**config.mk**
```make
export PLATFORM = ihp-sg13g2
export DESIGN_NAME = fc_3_argmax
export DESIGN_NICKNAME = d
export VERILOG_FILES = /design/src/rtl/fc_3_argmax.sv
export SDC_FILE = /design/constraint.sdc
export NUM_CORES = 1
export LEC_CHECK = 0
export BUFFER_PORTS_ARGS = -buffer_cell sg13g2_buf_2
export CAP_MARGIN = 15
export CORE_MARGIN = 20
export CORE_UTILIZATION = 30
export DETAILED_ROUTE_END_ITERATION = 6
export GPL_ROUTABILITY_DRIVEN = 0
export GPL_TIMING_DRIVEN = 0
export SYNTH_ARGS = -nofsm -noshare
export SYNTH_HDL_FRONTEND = slang
export SYNTH_SLANG_ARGS = --single-unit
```
**constraint.sdc**
```tcl
create_clock -name clk_i -period 5.3 [get_ports clk_i]
set_clock_uncertainty 0.15 [all_clocks]
set_input_delay 0.795 -clock clk_i [delete_from_list [all_inputs] [get_ports clk_i]]
set_output_delay 0.795 -clock clk_i [all_outputs]
set_load 0.02 [all_outputs]
```
**src/rtl/fc_3_argmax.sv**
```systemverilog
// fc_3_argmax: final classifier stage. Buffers 32 unsigned activations,
// computes OUTPUT_DIM biased class scores serially with a single MAC fed by
// external synchronous-read weight/bias ROMs, and reports the arg-max class.
// Optional feature macro: FC3_SCORE_OUT_EN -- when defined, every class score
// is streamed out on score_wren_o/score_addr_o/score_data_o; otherwise those
// ports are tied to 0.
module fc_3_argmax #(
    parameter int INPUT_DIM  = 32,
    parameter int OUTPUT_DIM = 10,
    parameter int ACT_WIDTH  = 4,
    parameter int W_WIDTH    = 4,
    parameter int BIAS_WIDTH = 8,
    parameter int ACC_WIDTH  = 16
) (
    input  logic                         clk_i,
    input  logic                         rst_n_i,
    input  logic                         in_wren_i,
    input  logic [4:0]                   in_addr_i,
    input  logic [25:0]                  in_data_i,
    input  logic                         start_i,
    output logic                         busy_o,
    output logic                         done_o,
    output logic [8:0]                   weight_addr_o,
    input  logic signed [W_WIDTH-1:0]    weight_i,
    output logic [3:0]                   bias_addr_o,
    input  logic signed [BIAS_WIDTH-1:0] bias_i,
    output logic [3:0]                   class_o,
    output logic signed [ACC_WIDTH-1:0]  max_score_o,
    output logic                         score_wren_o,
    output logic [3:0]                   score_addr_o,
    output logic signed [ACC_WIDTH-1:0]  score_data_o
);

    localparam int TOTAL  = OUTPUT_DIM * INPUT_DIM;
    localparam int IDX_W  = $clog2(INPUT_DIM);
    localparam int PROD_W = ACT_WIDTH + W_WIDTH + 1;
    localparam logic [8:0]       LAST_K   = 9'(TOTAL - 1);
    localparam logic [IDX_W-1:0] LAST_IDX = IDX_W'(INPUT_DIM - 1);

    typedef enum logic [1:0] {
        S_IDLE,
        S_RUN,
        S_DRAIN,
        S_DONE
    } state_t;

    state_t state_reg, state_next;

    logic                 busy_reg;
    logic                 done_reg;
    logic [1:0]           drain_cnt_reg;
    logic [8:0]           weight_addr_reg;
    logic [IDX_W-1:0]     idx_reg;
    logic [3:0]           bias_addr_reg;
    logic                 start_accept;

    // Only the low ACT_WIDTH bits of the upstream data word carry activation.
    logic                 unused_in_bits;
    assign unused_in_bits = ^in_data_i[25:ACT_WIDTH];

    assign start_accept = (state_reg == S_IDLE) && start_i;

    // ------------------------------------------------------------------
    // Activation buffer: one register per activation, frozen while busy
    // ------------------------------------------------------------------
    logic [ACT_WIDTH-1:0] act_reg [INPUT_DIM];

    generate
        for (genvar gi = 0; gi < INPUT_DIM; gi++) begin : g_act
            // Capture upstream writes addressed to this entry when idle.
            always_ff @(posedge clk_i or negedge rst_n_i) begin
                if (!rst_n_i) begin
                    act_reg[gi] <= '0;
                end else if (in_wren_i && !busy_reg && (in_addr_i == 5'(gi))) begin
                    act_reg[gi] <= in_data_i[ACT_WIDTH-1:0];
                end
            end
        end
    endgenerate

    // ------------------------------------------------------------------
    // Control FSM
    // ------------------------------------------------------------------
    // State register.
    always_ff @(posedge clk_i or negedge rst_n_i) begin
        if (!rst_n_i) begin
            state_reg <= S_IDLE;
        end else begin
            state_reg <= state_next;
        end
    end

    // Next-state logic: RUN sweeps all addresses, DRAIN lets the 3 trailing
    // pipeline stages empty, DONE is a single reporting cycle.
    always_comb begin
        state_next = state_reg;
        case (state_reg)
            S_IDLE:  if (start_i) state_next = S_RUN;
            S_RUN:   if (weight_addr_reg == LAST_K) state_next = S_DRAIN;
            S_DRAIN: if (drain_cnt_reg == 2'd2) state_next = S_DONE;
            S_DONE:  state_next = S_IDLE;
            default: state_next = S_IDLE;
        endcase
    end

    // Address counters; they hold their last value outside RUN.
    always_ff @(posedge clk_i or negedge rst_n_i) begin
        if (!rst_n_i) begin
            weight_addr_reg <= '0;
            idx_reg         <= '0;
            bias_addr_reg   <= '0;
        end else if (start_accept) begin
            weight_addr_reg <= '0;
            idx_reg         <= '0;
            bias_addr_reg   <= '0;
        end else if ((state_reg == S_RUN) && (weight_addr_reg != LAST_K)) begin
            weight_addr_reg <= weight_addr_reg + 9'd1;
            if (idx_reg == LAST_IDX) begin
                idx_reg       <= '0;
                bias_addr_reg <= bias_addr_reg + 4'd1;
            end else begin
                idx_reg <= idx_reg + 1'b1;
            end
        end
    end

    // Drain counter, busy flag and completion pulse.
    always_ff @(posedge clk_i or negedge rst_n_i) begin
        if (!rst_n_i) begin
            drain_cnt_reg <= '0;
            busy_reg      <= 1'b0;
            done_reg      <= 1'b0;
        end else begin
            drain_cnt_reg <= (state_reg == S_DRAIN) ? drain_cnt_reg + 2'd1 : 2'd0;
            done_reg      <= (state_reg == S_DONE);
            if (start_accept) begin
                busy_reg <= 1'b1;
            end else if (state_reg == S_DONE) begin
                busy_reg <= 1'b0;
            end
        end
    end

    // ------------------------------------------------------------------
    // Datapath pipeline
    // ------------------------------------------------------------------
    logic                        s1_valid_reg, s1_first_reg, s1_last_reg;
    logic [IDX_W-1:0]            s1_idx_reg;
    logic                        s2_valid_reg, s2_first_reg, s2_last_reg;
    logic signed [ACC_WIDTH-1:0] prod_reg;
    logic signed [BIAS_WIDTH-1:0] s2_bias_reg, s3_bias_reg;
    logic                        s3_last_reg;
    logic signed [ACC_WIDTH-1:0] acc_reg;

    logic [ACT_WIDTH-1:0]        act_sel;
    logic signed [PROD_W-1:0]    act_ext, w_ext, prod_full;
    logic signed [ACC_WIDTH-1:0] prod_ext, bias_ext, score;

    // Activation is unsigned: zero-extend it; weight is sign-extended.
    assign act_sel   = act_reg[s1_idx_reg];
    assign act_ext   = {{(PROD_W-ACT_WIDTH){1'b0}}, act_sel};
    assign w_ext     = {{(PROD_W-W_WIDTH){weight_i[W_WIDTH-1]}}, weight_i};
    assign prod_full = act_ext * w_ext;
    assign prod_ext  = {{(ACC_WIDTH-PROD_W){prod_full[PROD_W-1]}}, prod_full};
    assign bias_ext  = {{(ACC_WIDTH-BIAS_WIDTH){s3_bias_reg[BIAS_WIDTH-1]}}, s3_bias_reg};
    assign score     = acc_reg + bias_ext;

    // Stages 1-3: tag the ROM read, multiply, then accumulate per class.
    // The bias is captured alongside the weights because the bias address
    // has already moved on to the next class when the score is formed.
    always_ff @(posedge clk_i or negedge rst_n_i) begin
        if (!rst_n_i) begin
            s1_valid_reg <= 1'b0;
            s1_first_reg <= 1'b0;
            s1_last_reg  <= 1'b0;
            s1_idx_reg   <= '0;
            s2_valid_reg <= 1'b0;
            s2_first_reg <= 1'b0;
            s2_last_reg  <= 1'b0;
            s2_bias_reg  <= '0;
            prod_reg     <= '0;
            s3_last_reg  <= 1'b0;
            s3_bias_reg  <= '0;
            acc_reg      <= '0;
        end else begin
            s1_valid_reg <= (state_reg == S_RUN);
            s1_first_reg <= (idx_reg == '0);
            s1_last_reg  <= (idx_reg == LAST_IDX);
            s1_idx_reg   <= idx_reg;

            s2_valid_reg <= s1_valid_reg;
            s2_first_reg <= s1_first_reg;
            s2_last_reg  <= s1_last_reg;
            s2_bias_reg  <= bias_i;
            prod_reg     <= prod_ext;

            s3_last_reg  <= s2_valid_reg && s2_last_reg;
            if (start_accept) begin
                acc_reg <= '0;
            end else if (s2_valid_reg) begin
                acc_reg     <= s2_first_reg ? prod_reg : acc_reg + prod_reg;
                s3_bias_reg <= s2_bias_reg;
            end
        end
    end

    logic [3:0]                  class_cnt_reg, best_class_reg, class_reg;
    logic signed [ACC_WIDTH-1:0] best_score_reg, max_score_reg;

    // Stage 4: form the biased score and keep the first strict maximum.
    always_ff @(posedge clk_i or negedge rst_n_i) begin
        if (!rst_n_i) begin
            class_cnt_reg  <= '0;
            best_class_reg <= '0;
            best_score_reg <= '0;
        end else if (start_accept) begin
            class_cnt_reg  <= '0;
            best_class_reg <= '0;
            best_score_reg <= '0;
        end else if (s3_last_reg) begin
            class_cnt_reg <= class_cnt_reg + 4'd1;
            if ((class_cnt_reg == 4'd0) || (score > best_score_reg)) begin
                best_score_reg <= score;
                best_class_reg <= class_cnt_reg;
            end
        end
    end

    // Result registers, published only in the DONE cycle.
    always_ff @(posedge clk_i or negedge rst_n_i) begin
        if (!rst_n_i) begin
            class_reg     <= '0;
            max_score_reg <= '0;
        end else if (state_reg == S_DONE) begin
            class_reg     <= best_class_reg;
            max_score_reg <= best_score_reg;
        end
    end

`ifdef FC3_SCORE_OUT_EN
    logic                        score_wren_reg;
    logic [3:0]                  score_addr_reg;
    logic signed [ACC_WIDTH-1:0] score_data_reg;

    // Stream each class score out as it is formed.
    always_ff @(posedge clk_i or negedge rst_n_i) begin
        if (!rst_n_i) begin
            score_wren_reg <= 1'b0;
            score_addr_reg <= '0;
            score_data_reg <= '0;
        end else begin
            score_wren_reg <= s3_last_reg;
            if (s3_last_reg) begin
                score_addr_reg <= class_cnt_reg;
                score_data_reg <= score;
            end
        end
    end

    assign score_wren_o = score_wren_reg;
    assign score_addr_o = score_addr_reg;
    assign score_data_o = score_data_reg;
`else
    assign score_wren_o = 1'b0;
    assign score_addr_o = '0;
    assign score_data_o = '0;
`endif

    assign busy_o        = busy_reg;
    assign done_o        = done_reg;
    assign weight_addr_o = weight_addr_reg;
    assign bias_addr_o   = bias_addr_reg;
    assign class_o       = class_reg;
    assign max_score_o   = max_score_reg;

endmodule

```
==> results by group, run 1 <==
Synth
  • Yosys cell types: 39
  • Mapped Cells: roughly 1300
  • Top-area cell type share of the netlist area: 49.5%
  • Mapped Avg Cell Area: 18.2 sq um
  • Seq cells post-synth: 248
  • Synth warn: 1
  • Dominant cell type by area after synthesis: dfrbpq_1
  • Largest cells by area after synthesis: dfrbpq_1 50%, mux2_1 15%, nor2_1 4.6%
  • Post-synthesis cell area: ~25000 sq um
  • Post-synthesis sequential area ratio: about 50%

Drt
  • Wire per inst: 31.8 um
  • Pre-Repair DR Iteration Count: 5
  • Via density: ~6.7
  • Routed length on Metal2: 25300 um
  • Uppermost layer routed: Metal4
  • Metal3 wire len: ~22000 um
  • Metal4 wire len: just over 2000 um
  • Remaining DRCs: 0
  • Vias: between 10000 and 15000
  • Remaining antenna violation count: 0
  • Final wirelength: approximately 50000 um
  • DR iter-0 viols: 573

Global routing
  • Gr usage total: a little over 6%
  • Largest net degree at the start of global routing: 9
  • Vias in the first global route: ~11000
  • First-pass GRT wire length: 76800 um
  • Grt ovf: 0
  • Initial antenna violation count: 0

STA
  • Fin. max-slew vios: 0
  • Final Hold Violating Endpoints: 0
  • Max-fanout violation count: 0
  • F_max: 295 MHz
  • Endpoints failing setup: 0
  • Period minus WS final: 3390 ps
  • RSZ-0062 raised after global routing: false
  • Max_slew headroom: 83.6%
  • Least-Margin Pin Slew: slightly above 400 ps
  • Setup Total Neg Slack: 0 ps
  • Final Cycle Share: roughly 64%

Floorplan
  • I/O pin count: just over 100
  • Die area: 106000 sq um
  • Initial Utilization: a little under a third
  • Chip Width: between 300 and 400 um
  • Tap cells: 0
  • Die Y: approximately 330 um
  • Row Count: 74
  • Core ar.: 79900 sq um

Clocking
  • TritonCTS clock tree: built
  • Hold bufs inserted after CTS: 0
  • Clock-pin slew on the worst setup and hold paths: ~30 ps
  • Clock sink count: 248
  • Resized Gates After CTS: 0
  • Setup repair bufs after CTS: 0
  • Clock latency on the worst-skew pair: 260 ps
  • Clock Tree Root: buf_16
  • Num CTS Buffers: 40
  • Max Buffers Root-to-Sink: 3
  • H-tree Lvls: 3

Pwr
  • VDD IR max: a little over 2 mV
  • Part of the power in registers: 50.6%
  • Leak Pwr: approximately 3400 nW
  • Switching Share: a little under a quarter
  • Internal Power: roughly 4.7 mW
  • Logic gate share of total power: between 20% and 30%
  • Clock share of power: between 20% and 30%
  • NetSw: 1.41 mW
  • Cell area power density: roughly 220 nW/um^2

Layout
  • Area growth, synth to finish: 13.1%
  • Inserted Diodes: 0
  • Nets: 1612
  • Ratio of cells with drive above 1 in the final layout: under 10%
  • Number of fill cells: slightly below 5000
  • Final Cell Area: around 28000 sq um
  • Max FFs per register: approximately 130

Worst setup path
  • R2R depth: 17
  • WP data required: roughly 5300 ps
  • Setup crit end kind: flip-flop
  • Slowest-stage cell, CP: or4_1
  • Worst setup SP type: flip-flop
  • CP Class: flip-flop to flip-flop
  • CP max stage delay: 260 ps
  • Worst-path maximum fanout: 8
  • Sequence of cells on the critical path: buf_16 > buf_1 > a22oi_1 > or4_1 > buf_8 > a21o_2 > a21oi_2 > mux2_1 > mux2_2 > nor3_1 > o21ai_1 > and3_1 > o21ai_1 > a21oi_2 > buf_8 > buf_1 > a21o_1
  • Critical path arrival: 3380 ps

Placed design
  • Port Buf Inserts: slightly above 50
  • Placed standard-cell area: between 20000 and 30000 sq um
  • Detailed Place HPWL: 38800 um

Hold path
  • Cells on Worst Hold Path: 0
  • Hold Crit Class: flip-flop to flip-flop

Status
  • Outcome: finished, final reports clean

Run
  • Max-cap viol count: 0
-- worst max-delay path: cells and delay by family, from the launching register on --
kind,cells,cell delay [ps]
muxes,2,400
AOI/OAI and AO/OA,7,1270
and+or+nand+nor,3,600
buffers and inverters,5,630
DFF,1,210
-- cells in the mapped netlist --
master    instances
a21o_1           26
a21o_2            1
a21oi_1          47
a21oi_2           5
a221oi_1         13
a22oi_1          26
and2_1           18
and3_1            3
and4_1            3
buf_1            97
buf_16            1
buf_2            16
buf_4             4
buf_8             4
dfrbpq_1        248
inv_1            47
mux2_1          198
mux2_2            1
mux4_1           21
nand2_1         108
nand2_2           1
nand2b_1         22
nand3_1          33
nand3b_1          2
nand4_1          16
nor2_1          157
nor2_2            1
nor2b_1          19
nor2b_2           1
nor3_1           29
nor4_1           18
nor4_2            2
o21ai_1          83
or2_1            14
or3_1             2
or4_1             4
tielo             1
xnor2_1          24
xor2_1           32
-- cell usage in the layout (no fill, tap or decap), types with 3 or more instances in the layout --
cell type,n
nor3_1,29
mux2_1,198
tielo,21
and3_1,3
or4_1,4
nand3_1,33
nor2b_1,19
a22oi_1,26
a21oi_2,5
buf_2,67
o21ai_1,83
buf_1,201
buf_4,4
nor2_1,157
nand2_1,108
xor2_1,32
and4_1,3
dfrbpq_1,248
buf_16,42
a221oi_1,13
a21o_1,26
mux4_1,21
buf_8,4
inv_1,47
and2_1,18
or2_1,14
nand4_1,16
nor4_1,18
nand2b_1,22
xnor2_1,24
a21oi_1,47
-- through the flow --
stage | hold slack, ps | util (%) | setup slack (ps) | std cells | power (mW)
floorplan | 33.6 | - | 2780 | 1368 | 4.04
global route | 43.3 | 34.8 | 1660 | 1564 | 6.31
global placement | 34.4 | 31.5 | 1000 | 1419 | 4.30
CTS | 38.0 | 34.8 | 1890 | 1564 | 6.06
finish | 37.8 | 34.8 | 1910 | 1564 | 6.06
detailed placement | 35.0 | 32.4 | 1920 | 1523 | 4.36
-- cell type report --
type	count	area [sq um]	share of cell area [%]
tie cells	21	152	0.549
inverters	47	256	0.922
flip-flops and latches	248	12100	43.8
clock buffers	41	1860	6.70
multi-input cells	930	11100	39.9
plain buffers	122	1050	3.77
repair buffers	155	1220	4.39
-- routing by layer --
layer	GRT usage, %	vias up
Metal4	0.175	0
Metal5	0	-
Metal2	14.7	4893
Metal3	9.90	325
Metal1	-	5285
-- kinds of logic after synthesis --
| kind of cell | after synthesis | synth area share [%] |
|---|---|---|
| DFF | 248 | 49.5 |
| buffers and inverters | 169 | 5.31 |
| AOI/OAI and AO/OA | 201 | 8.43 |
| xor gates and xnor gates | 56 | 3.31 |
| muxes | 220 | 18.0 |
| other | 1 | 0.0296 |
| and+or+nand+nor | 453 | 15.4 |
-- power groups by stage --
stage / clock network [mW] / registers [mW] / logic (mW)
finish: 1.70 / 3.07 / 1.30
global route: 1.78 / 3.09 / 1.44
CTS: 1.72 / 3.07 / 1.28
detailed placement: 0 / 3.08 / 1.27
global placement: 0 / 3.10 / 1.20
floorplan: 0 / 3.04 / 0.994
-- worst paths after layout --
| check | to | slack [ps] | from |
|---|---|---|---|
| setup reg to reg | best_class_reg[1] | 1910 | acc_reg[0] |
| hold / removal | s2_first_reg | 40 | s1_first_reg |
| setup / recovery | best_class_reg[1] | 1910 | acc_reg[0] |
| min in group asynchronous | s2_bias_reg[6] | 970 | rst_n_i |
| hold reg to reg | s2_first_reg | 40 | s1_first_reg |
| max in group asynchronous | act_reg[107] | 3370 | rst_n_i |
(Power assumes the default switching activity.)
==> run 2, diff against run 1 <==
clock period = 2.86 ns   (was 5.3 ns; I/O delays follow)
==> results by group, run 2 (synthesis gave the netlist of run 1 again) <==
Worst setup path
  • Worst setup SP type: flip-flop
  • Worst-path maximum fanout: 8 (unchanged)
  • CP Class: flip-flop to flip-flop
  • Critical path arrival: 2730 ps (-650 ps)
  • Setup crit end kind: flip-flop
  • WP data required: 2850 ps (-2440 ps)

Global routing
  • Initial antenna violation count: 0 (unchanged)
  • GR Util Metal2: 14.9% (+0.18 points)
  • Gr usage total: 6.11% (+0.039 points)
  • Grt Metal4 use: 0.140% (-0.036 points)
  • Largest net degree at the start of global routing: 9 (unchanged)
  • Grt ovf: 0 (unchanged)
  • Metal3 global-route usage: 9.93% (+0.028 points)
  • First-pass GRT wire length: 77400 um (+0.71%)
  • Vias in the first global route: 10900 (+0.39%)
  • GR peak layer: Metal2

Layout
  • Final Cell Area: 28300 sq um (+2.0%)
  • Max FFs per register: 128 (unchanged)
  • Area growth, synth to finish: 15.4%
  • Number of fill cells: 4946 (-0.54%)
  • Commonest non-fill, non-tap cell in the layout: dfrbpq_1
  • Inserted Diodes: 0 (unchanged)
  • Most frequent cells in the layout: 246 x dfrbpq_1, 207 x buf_1, 198 x mux2_1, 156 x nor2_1, 107 x nand2_1
  • Nets: 1642 (+1.9%)
  • Ratio of cells with drive above 1 in the final layout: 10.3% (+2.0 points)

Drt
  • Remaining antenna violation count: 0 (unchanged)
  • Vias: 10700 (+1.7%)
  • Pre-Repair DR Iteration Count: 5 (unchanged)
  • DR iter-0 viols: 633 (+10%)
  • Remaining DRCs: 0 (unchanged)
  • Via density: 6.70 (-0.21%)
  • Wire per inst: 31.7 um (-0.58%)
  • Final wirelength: 50500 um (+1.3%)

Floorplan
  • Die Y: 326 um (unchanged)
  • I/O pin count: 103 (unchanged)
  • Tap cells: 0 (unchanged)
  • Row Count: 74 (unchanged)
  • Initial Utilization: 30.7% (unchanged)
  • Chip Width: 326 um (unchanged)
  • Core ar.: 79900 sq um (unchanged)
  • Die area: 106000 sq um (unchanged)

STA
  • Period minus WS final: 2740 ps (-651 ps)
  • Fin. max-slew vios: 0 (unchanged)
  • Endpoints failing setup: 0 (unchanged)
  • Final Cycle Share: 95.7% (+32 points)
  • Fin Hold WS: 38.1 ps (+0.254 ps)
  • Max-fanout violation count: 0 (unchanged)
  • Max_slew headroom: 85.7% (+2.1 points)
  • Final Hold Violating Endpoints: 0 (unchanged)
  • Setup Total Neg Slack: 0 ps (unchanged)
  • Least-Margin Pin Slew: 360 ps (-52.1 ps)
  • F_max: 365 MHz (+24%)

Pwr
  • Leak Pwr: 3410 nW (-0.71%)
  • VDD IR max: 4.44 mV (+120%)
  • Cell area power density: 402 nW/um^2 (+84%)

Placed design
  • Placed standard-cell area: 25900 sq um (unchanged)
  • Detailed Place HPWL: 38800 um (unchanged)
  • Port Buf Inserts: 51 (unchanged)

Clocking
  • Clock Tree Root: buf_16
  • Hold bufs inserted after CTS: 0 (unchanged)
  • Clock sink count: 248 (unchanged)
  • Num CTS Buffers: 40 (unchanged)
  • Clock-pin slew on the worst setup and hold paths: 30 ps (about the same)
  • TritonCTS clock tree: built
  • Max Buffers Root-to-Sink: 3 (unchanged)
  • Clock latency on the worst-skew pair: 260 ps (about the same)
  • H-tree Lvls: 3 (unchanged)

Hold path
  • Hold Crit Class: flip-flop to flip-flop

Status
  • Outcome: finished, final reports clean

Run
  • Max-cap viol count: 0 (unchanged)
run 2: area by class of cell:
cell class	instances	area, sq um	area share [%]
flip-flops and latches	248	12200	42.9
multi-input cells	930	11100	39.3
inverters	47	258	0.910
tie cells	21	152	0.538
clock buffers	41	1860	6.57
repair buffers	188	1690	5.96
plain buffers	119	1070	3.77
run 2: routing by layer:
metal,up-vias,wire (um)
Metal1,5344,-
Metal4,6,2420
Metal3,382,22600
Metal5,-,60
Metal2,4950,25400
run 2: worst paths after layout:
kind	from	endpoint	slack [ps]	depth (start not counted)
max reg2reg	acc_reg[0]	best_score_reg[12]	120	19
max	acc_reg[0]	best_score_reg[12]	120	19
min reg2reg	s1_first_reg	s2_first_reg	40	0
min in group asynchronous	rst_n_i	acc_reg[6]	580	3
max in group asynchronous	rst_n_i	act_reg[107]	1290	5
min	s1_first_reg	s2_first_reg	40	0
run 2: metrics by stage:
step                total power, mW  setup WS, ps  std cells  util (%)
finish                         11.4           123       1594      35.4
detailed placement             8.07          -525       1523      32.4
global placement               7.97         -1070       1419      31.5
floorplan                      7.48           339       1368         -
CTS                            11.3         0.580       1577      35.0
global route                   11.8         -17.0       1594      35.4
run 2: what timing repair did:
item | in CTS | in global routing
setup buffers | 13 | 20
hold endpoints to repair | 0 | 0
pin swaps | 10 | 20
setup endpoints to repair | 23 | 25
gates resized for setup | 20 | 42
run 2: power by group:
part	internal [mW]	switching [mW]
logic	1.15	1.38
registers	5.47	0.228
clock network	2.09	1.06
total	8.70	2.67
run 2: critical path, stage by stage (launching register included):
cell,delay [ps]
dfrbpq_2,200
buf_16,80
buf_8,70
a22oi_1,70
or4_1,200
buf_8,90
a21o_2,140
a21o_1,130
buf_8,80
mux2_1,120
xnor2_1,160
buf_2,120
nor4_2,140
o21ai_1,120
and3_1,120
o21ai_1,160
a21oi_2,160
buf_8,110
buf_8,80
a21o_1,110
==> run 3, diff against run 2 <==
REMOVE_ABC_BUFFERS = 1   (was default)
==> results by group, run 3 (synthesis gave the netlist of run 1 again) <==
Hold path
  • Hold Crit Class: flip-flop to flip-flop
  • Hold Crit Start: s1_valid_reg

Clocking
  • Num CTS Buffers: 40 (unchanged)
  • Clock latency on the worst-skew pair: 260 ps (about the same)
  • Clock-pin slew on the worst setup and hold paths: 20 ps (about the same)
  • Max Buffers Root-to-Sink: 3 (unchanged)
  • Clock sink count: 248 (unchanged)
  • Hold bufs inserted after CTS: 0 (unchanged)
  • TritonCTS clock tree: built
  • Clock Tree Root: buf_16
  • H-tree Lvls: 3 (unchanged)

Layout
  • Ratio of cells with drive above 1 in the final layout: 9.54% (-0.75 points)
  • Fin util: 34.3% (-1.2 points)
  • Nets: 1557 (-5.2%)
  • Inserted Diodes: 0 (unchanged)
  • Layout Cells excl Fill: 1509 (-5.3%)
  • Max FFs per register: 128 (unchanged)
  • Final Cell Area: 27400 sq um (-3.3%)
  • Most frequent cells in the layout: 244 x dfrbpq_1, 198 x mux2_1, 157 x nor2_1, 143 x buf_1, 107 x nand2_1
  • Area growth, synth to finish: 11.6%
  • Commonest non-fill, non-tap cell in the layout: dfrbpq_1

Drt
  • Remaining DRCs: 0 (unchanged)
  • Final wirelength: 47000 um (-6.8%)
  • DR iter-0 viols: 574 (-9.3%)
  • Wire per inst: 31.2 um (-1.6%)
  • Pre-Repair DR Iteration Count: 5 (unchanged)
  • Remaining antenna violation count: 0 (unchanged)
  • Metal3 wire len: 21200 um (-6.0%)
  • Routed length on Metal2: 24600 um (-3.1%)
  • Metal4 wire len: 1170 um (-52%)
  • Via density: 6.71 (about the same)
  • Vias: 10100 (-5.3%)

Worst setup path
  • Worst r2r src: s3_bias_reg[1]
  • CP Class: flip-flop to flip-flop
  • Worst setup SP type: flip-flop
  • Setup crit end kind: flip-flop
  • CP startpoint: s3_bias_reg[1]
  • WP data required: 2860 ps (about the same)
  • Critical path arrival: 2720 ps (about the same)
  • Worst-path maximum fanout: 8 (unchanged)

Pwr
  • Leak Pwr: 3450 nW (+1.1%)
  • Cell area power density: 408 nW/um^2 (+1.6%)
  • Part of the power in registers: 51.6% (+1.5 points)
  • NetSw: 2.60 mW (-2.5%)
  • Switching Share: 23.3% (-0.19 points)
  • Internal Power: 8.57 mW (-1.5%)
  • Clock share of power: 28.2% (+0.5 points)
  • VDD IR max: 8.77 mV (+98%)
  • Logic gate share of total power: 20.2% (-2.1 points)

Floorplan
  • Die area: 106000 sq um (unchanged)
  • Tap cells: 0 (unchanged)
  • Initial Utilization: 30.7% (unchanged)
  • Die Y: 326 um (unchanged)
  • Core ar.: 79900 sq um (unchanged)
  • Row Count: 74 (unchanged)
  • I/O pin count: 103 (unchanged)
  • Chip Width: 326 um (unchanged)

STA
  • Fin Hold WS: 40.6 ps (+2.47 ps)
  • Final Hold Violating Endpoints: 0 (unchanged)
  • Final WS setup: 133 ps (+9.38 ps)
  • Endpoints failing setup: 0 (unchanged)
  • F_max: 367 MHz (+0.34%)
  • Least-Margin Pin Slew: 433 ps (+73.8 ps)
  • Fin. max-slew vios: 0 (unchanged)
  • Final Cycle Share: 95.4% (-0.33 points)
  • Max-fanout violation count: 0 (unchanged)
  • Max_slew headroom: 82.7% (-2.9 points)
  • Period minus WS final: 2730 ps (-9.38 ps)

Global routing
  • Largest net degree at the start of global routing: 9 (unchanged)
  • Grt ovf: 0 (unchanged)
  • First-pass GRT wire length: 72100 um (-6.8%)
  • Vias in the first global route: 10400 (-4.5%)
  • Gr usage total: 5.65% (-0.46 points)
  • Initial antenna violation count: 0 (unchanged)

Placed design
  • Placed cell count: 1446 (-5.1%)
  • Detailed Place HPWL: 35500 um (-8.5%)
  • Port Buf Inserts: 59 (+16%)
  • Pre-CTS WS: -367 ps (+158 ps)
  • Placed standard-cell area: 25200 sq um (-2.7%)

Status
  • Outcome: finished, final reports clean

Run
  • Max-cap viol count: 0 (unchanged)
-- run 3: worst max-delay path, stage by stage (launching register included) --
cell,delay [ps]
dfrbpq_1,220
a22oi_1,140
or4_1,300
a21o_2,170
a21o_2,210
mux2_1,150
xnor2_1,140
buf_1,120
nor4_2,150
o21ai_1,110
and3_1,110
o21ai_1,170
a21oi_2,120
buf_4,130
buf_4,110
a21o_1,120
-- run 3: power groups by stage --
stage | Sequential, mW | Clock (mW) | Combinational, mW
4_1_cts | 5.76 | 3.18 | 2.16
5_1_grt | 5.82 | 3.30 | 2.49
3_3_place_gp | 5.90 | 0 | 1.90
3_5_place_dp | 5.80 | 0 | 2.13
2_1_floorplan | 5.75 | 0 | 1.57
6_report | 5.77 | 3.15 | 2.26
-- run 3: cell type report --
cell class | instances | area (sq um)
fill | 5028 | 52500
sequential | 248 | 12200
multi-input combinational | 930 | 11100
clock buffer | 41 | 1860
timing repair buffer | 222 | 1830
inverter | 47 | 256
tie | 21 | 152
-- run 3: per-stage QoR --
stage                     power, mW  TNS (ps)
final                          11.2         0
after CTS                      11.1         0
after detailed placement       7.92     -3550
after floorplan                7.33         0
after global routing           11.6      -388
after global placement         7.79   -242500
-- run 3: timing repair --
action / 4_1_cts / 5_1_grt
endpoints found under the setup margin: 19 / 28
hold endpoints to repair: 0 / 0
resized for setup: 20 / 22
pin swaps: 6 / 15
setup buffers: 6 / 20
gates cloned: 0 / 0
-- run 3: worst paths after layout --
kind,to,slack [ps],cells after the start
max in group asynchronous,max_score_o[12],1140,7
worst min register to register,s2_valid_reg,40,0
worst min-delay path,s2_valid_reg,40,0
min in group asynchronous,act_reg[43],550,3
worst max-delay path,best_score_reg[4],130,15
worst max register to register,best_score_reg[4],130,15
-- run 3: routing by layer --
layer | share of wire (%) | track usage (%) | vias up
Metal5 | 0.013 | 0 | -
Metal4 | 2.5 | 0.0120 | 4
Metal3 | 45 | 9.23 | 248
Metal2 | 52 | 13.8 | 4707
Metal1 | - | - | 5162
